===== src/rtl/noc_local_inject_buffer.sv =====
// noc_local_inject_buffer
//   Injection FIFO between a node and its router's local port. Incoming
//   flits pass through a framing FSM: correctly framed flits are stored in
//   a circular buffer, and misframed flits are consumed and dropped. The
//   buffer is first-word-fall-through.
// Ports:
//   noc_clk, noc_rst_n                 clock, async active-low reset
//   in_valid/in_ready/in_flit          node-side handshake and payload
//   in_is_header/in_is_tail            node-side framing markers
//   out_valid/out_ready/out_flit       router-side handshake and payload
//   out_is_header/out_is_tail          head-of-queue framing markers
//   level                              current occupancy
//   pkt_sent                           tail flits delivered (mod 256)
//   proto_err                          sticky framing-violation flag

`ifndef Noc_Data_Width
`define Noc_Data_Width 32
`endif

module noc_local_inject_buffer #(
    parameter int unsigned DEPTH  = 8,
    parameter int unsigned FLIT_W = `Noc_Data_Width
) (
    input  logic                       noc_clk,
    input  logic                       noc_rst_n,
    input  logic                       in_valid,
    output logic                       in_ready,
    input  logic [FLIT_W-1:0]          in_flit,
    input  logic                       in_is_header,
    input  logic                       in_is_tail,
    output logic                       out_valid,
    input  logic                       out_ready,
    output logic [FLIT_W-1:0]          out_flit,
    output logic                       out_is_header,
    output logic                       out_is_tail,
    output logic [$clog2(DEPTH):0]     level,
    output logic [7:0]                 pkt_sent,
    output logic                       proto_err
);

    localparam int unsigned PW = $clog2(DEPTH);
    localparam int unsigned LW = PW + 1;

    typedef struct packed {
        logic              hdr;
        logic              tail;
        logic [FLIT_W-1:0] flit;
    } entry_t;

    typedef enum logic {
        ST_IDLE,
        ST_IN_PKT
    } state_t;

    entry_t        r_mem [DEPTH];
    logic [PW-1:0] r_wr_ptr;
    logic [PW-1:0] r_rd_ptr;
    logic [LW-1:0] r_level;
    logic [7:0]    r_pkt_sent;
    logic          r_proto_err;
    state_t        r_state;

    logic   w_in_ready;
    logic   w_out_valid;
    logic   w_accept;
    logic   w_store;
    logic   w_push;
    logic   w_pop;
    entry_t w_head;

    // Handshake: ready/valid derive only from registered occupancy.
    assign w_in_ready  = (r_level != LW'(DEPTH));
    assign w_out_valid = (r_level != '0);
    assign w_accept    = in_valid & w_in_ready;
    // IDLE keeps only headers; IN_PKT keeps only non-headers.
    assign w_store     = (r_state == ST_IDLE) ? in_is_header : ~in_is_header;
    assign w_push      = w_accept & w_store;
    assign w_pop       = w_out_valid & out_ready;
    assign w_head      = r_mem[r_rd_ptr];

    assign in_ready      = w_in_ready;
    assign out_valid     = w_out_valid;
    // Head entry is masked so an empty buffer presents zeros.
    assign out_flit      = w_out_valid ? w_head.flit : '0;
    assign out_is_header = w_out_valid & w_head.hdr;
    assign out_is_tail   = w_out_valid & w_head.tail;
    assign level         = r_level;
    assign pkt_sent      = r_pkt_sent;
    assign proto_err     = r_proto_err;

    // Storage array; contents are don't-care until written.
    always_ff @(posedge noc_clk) begin
        if (w_push) begin
            r_mem[r_wr_ptr] <= '{hdr: in_is_header, tail: in_is_tail, flit: in_flit};
        end
    end

    // Pointers, occupancy and delivered-packet counter; DEPTH is a power of
    // two so pointers wrap naturally.
    always_ff @(posedge noc_clk or negedge noc_rst_n) begin
        if (!noc_rst_n) begin
            r_wr_ptr   <= '0;
            r_rd_ptr   <= '0;
            r_level    <= '0;
            r_pkt_sent <= '0;
        end else begin
            if (w_push) begin
                r_wr_ptr <= r_wr_ptr + PW'(1);
            end
            if (w_pop) begin
                r_rd_ptr <= r_rd_ptr + PW'(1);
                if (w_head.tail) begin
                    r_pkt_sent <= r_pkt_sent + 8'd1;
                end
            end
            case ({w_push, w_pop})
                2'b10:   r_level <= r_level + LW'(1);
                2'b01:   r_level <= r_level - LW'(1);
                default: r_level <= r_level;
            endcase
        end
    end

    // Input framing FSM with sticky error flag; advances on every consumed flit.
    always_ff @(posedge noc_clk or negedge noc_rst_n) begin
        if (!noc_rst_n) begin
            r_state     <= ST_IDLE;
            r_proto_err <= 1'b0;
        end else if (w_accept) begin
            case (r_state)
                ST_IDLE: begin
                    if (!in_is_header) begin
                        r_proto_err <= 1'b1;
                    end else if (!in_is_tail) begin
                        r_state <= ST_IN_PKT;
                    end
                end
                ST_IN_PKT: begin
                    if (in_is_header) begin
                        r_proto_err <= 1'b1;
                    end else if (in_is_tail) begin
                        r_state <= ST_IDLE;
                    end
                end
                default: r_state <= ST_IDLE;
            endcase
        end
    end

endmodule


===== config.mk =====
export PLATFORM = asap7
export DESIGN_NAME = noc_local_inject_buffer
export DESIGN_NICKNAME = d
export VERILOG_FILES = /design/src/rtl/noc_local_inject_buffer.sv
export SDC_FILE = /design/constraint.sdc
export NUM_CORES = 1
export LEC_CHECK = 0
export ABC_AREA = 1
export ABC_CLOCK_PERIOD_IN_PS = 285
export BUFFER_PORTS_ARGS = -buffer_cell BUFx2_ASAP7_75t_R
export CORE_MARGIN = 1
export CORE_UTILIZATION = 50
export CORNER = BC
export CTS_CLUSTER_SIZE = 30
export DETAILED_ROUTE_END_ITERATION = 7
export PLACE_DENSITY = 0.75
export SLEW_MARGIN = 20
export SYNTH_ARGS = -nofsm -noshare
export SYNTH_HDL_FRONTEND = slang
export SYNTH_SLANG_ARGS = --single-unit

===== constraint.sdc =====
# times in ps, capacitances in fF
create_clock -name noc_clk -period 285 [get_ports noc_clk]
set_input_delay 28.5 -clock noc_clk [delete_from_list [all_inputs] [get_ports noc_clk]]
set_output_delay 28.5 -clock noc_clk [all_outputs]
set_load 2 [all_outputs]

==> results.toml <==
[route]
drc = 0
m2_length_um = 1650
drt_wl_total_um = 4240
dr.first_iter.drc_count = 327
m4_length_um = 429
antenna_left = 0
wl_m3_um = 2060
via_per_inst = 7.38
firstDrtPassIters = 6
wl_per_cell_um = 2.18
via_count = 14400

[floorplan]
fp.dieW_um = 22.6
die_y_um = 22.6
core-area_um2 = 416
row_count = 75
ios = 87
die_area_um2 = 509
initial_core_util_pct = 50.9

[clock_tree]
htreeDepth = 2
root_buffer = "BUFx4"
clkSinkCount = 292
cts_buffer_depth = 3
cts_tree = "built"
insertion_delay_ps = 73
cts.clk_slew.worst_paths_ps = 11
cts_made_buffers = 36

[yosys]
synth-seq-area-share_pct = 41.1
synth-xor-area-share_pct = 0.834
yosysWarnings = 1
synth_comb_area_leader = "compound AO/OA/AOI/OAI gates"
syn_area_um2 = 212
synthSimpleGateAreaFrac_pct = 16.1
synthAdderAreaFrac_pct = 0.0965
synth-seq-cells = 292
synth_compound_area_share_pct = 30.8
async_flop_share_pct = 6.85
ys.flop_type = "DFFHQNx1"
synth_cell_types = 30
netlist_instances = 1639
synth.avg_cell_area_um2 = 0.129

[power]
ir_worst_vdd_mv = 12.4
power_density_nw_per_um2 = 40100
p_sw_uw = 3620
seqPwrFrac_pct = 35.0
power.share.combinational_pct = 52.1
power_leakage_uw = 0.129
pwr-share-clk_pct = 12.9
sw_frac_of_total_pct = 39.0
p_int_uw = 5670

[placement]
gp_congestion = 0.548
dp_hpwl_um = 2660
dp_worst_setup_slack_ps = 3.99
portBuffers = 86
placed_area_um2 = 217

[sta]
setup_viol = 0
rsz0062_at_grt = "true"
relSlewSlack_pct = 62.3
clock_skew_ps = 5.11
max_freq_mhz = 3510
final-hold-violation-count = 0
worst_pin_slew_ps = 121
min_period_over_period_pct = 100
timing.final.ws_setup_ps = 0.108
final_max_slew_viol_count = 0
min_period_ps = 285

[layout]
area_growth_pct = 9.56
layout_commonest_cell = "OAI21x1"
fin_nets = 1818
stdcell_area_um2 = 232
mostFrequentLayoutCells = "OAI21x1 (314), NAND2x1 (273), DFFHQNx1 (272)"
drive_gt1_share_pct = 19.3
num_antenna_cells = 0

[critical_path]
slowest_stage = "DFFASRHQNx1"
cp_slowest_stage_delay_ps = 48
critPathArrivalTime_ps = 256
start_kind = "flop"
crit_type = "flop to primary output"
cp.required_ps = 257
critPathMostFrequentCell = "BUFx3"
timing.critical_path.buf_inv = 3
crit_fanout = 18
crit_family = "buffers and inverters"
path_cells = "BUFx3, NOR2x2, BUFx12f, AO221x1, OAI21x1, NOR2x1, BUFx3"
critPathCaptureType = "primary output"

[global_route]
gr-total-overflow = 0
first_global_vias = 13300
top_usage_layer = "M2"
grt_util_m3_pct = 20.6
gr-usage-all-layers_pct = 9.97
grt_pass1_wl_um = 6640
use_m4_pct = 1.95
grt_max_degree = 57
grtUsagem2_pct = 23.8

[min_path]
hold_class = "input pin to flop"

[outcome]
status = "finished clean"

[job]
maxCapViolCount = 0
==> timing repair <==
action                                 4_1_cts  5_1_grt
hold buffers                                44        4
gates resized for setup                     34       39
cloned                                       1        6
pin swaps                                    6        6
endpoints found under the hold margin      296        9
setup endpoints to repair                   37       32
setup buffers                                6        4
==> kinds of logic (layout without fill, tap and decap cells) <==
logic type,count (synthesis),in the layout
compound gates,587,587
fa+ha+maj,1,1
flops,292,292
other cells,1,20
xor+xnor,11,11
simple gates,373,374
buf+inv,374,512
==> sequential cells by signal (all words and copies together), names as in the netlist <==
signal and count:
r_mem 272, pkt_sent 8, level 4, r_rd_ptr 3, r_wr_ptr 3, proto_err 1
r_state 1
==> through the flow <==
stage	std cells	utilization, %	total power, µW	setup TNS, ps	hold WS, ps
6_report	1947	55.8	9290	0	3.40
5_1_grt	1947	55.8	9610	-241	0.261
3_5_place_dp	1826	52.1	7880	0	39.5
2_1_floorplan	1658	-	7240	0	11.6
4_1_cts	1933	55.2	9160	-5.30	0.0232
3_3_place_gp	1826	52.1	7830	0	39.3
==> cells in the mapped netlist (2+ instances only) <==
cell type	count	area (µm²)
BUFx12f	10	2.62
BUFx2	71	5.18
NAND2x1	274	24.0
NOR3x1	2	0.321
BUFx4f	5	0.583
NOR2x1	49	4.29
AOI21x1	14	1.63
OA21x2	57	5.82
AO21x1	158	13.8
XNOR2x2	2	0.321
XOR2x2	9	1.44
DFFHQNx1	272	79.3
AO221x1	28	4.08
NOR2x2	2	0.292
BUFx3	12	1.05
INVx1	255	11.2
AND2x2	3	0.262
AND3x1	2	0.175
OAI21x1	314	36.6
NAND3x1	3	0.481
NAND2x2	9	1.31
INVx2	2	0.117
AOI221x1	15	3.06
DFFASRHQNx1	20	7.58
AND4x1	29	2.96
BUFx6f	18	2.62
==> routing by layer <==
metal | share of wire (%) | vias to the layer above
M1 | - | 5556
M2 | 39 | 7943
M3 | 49 | 769
M4 | 10 | 102
M5 | 2.3 | 2
M6 | 0 | 2
M7 | 0.071 | -
==> layout make-up <==
type,count,area (µm²)
clock buffers,52,7.38
clock inverters,4,0.539
multi-input cells,973,102
tie cells,20,0.875
well taps,150,4.37
inverters,258,11.4
repair buffers,198,18.8
flip-flops and latches,292,86.9
fillers,2088,184
==> power groups by stage <==
stage | sequential (µW) | clock, µW | combinational (µW)
after floorplan | 3260 | 0 | 3970
after global placement | 3300 | 0 | 4530
after detailed placement | 3310 | 0 | 4560
after CTS | 3260 | 1200 | 4700
after global routing | 3290 | 1250 | 5070
final | 3250 | 1200 | 4840
==> worst min-delay path: cells and delay by family <==
family                 cells  cell delay [ps]
AOI/OAI and AO/OA          1                9
buffers and inverters      3               48
==> worst paths after layout <==
kind                            slack [ps]         from  cells after the start            to
worst min-delay path                     3   in_flit[5]                      4   r_mem[3][5]
min in group asynchronous               10    noc_rst_n                      5   pkt_sent[0]
worst max register to register          11     level[0]                      8  r_mem[6][18]
worst max-delay path                   0.1  r_rd_ptr[1]                      7   out_flit[9]
max in group asynchronous              256    noc_rst_n                      5   r_wr_ptr[1]
worst min register to register          41  pkt_sent[3]                      1   pkt_sent[3]
Note: power is estimated with default switching activity, not from simulation.
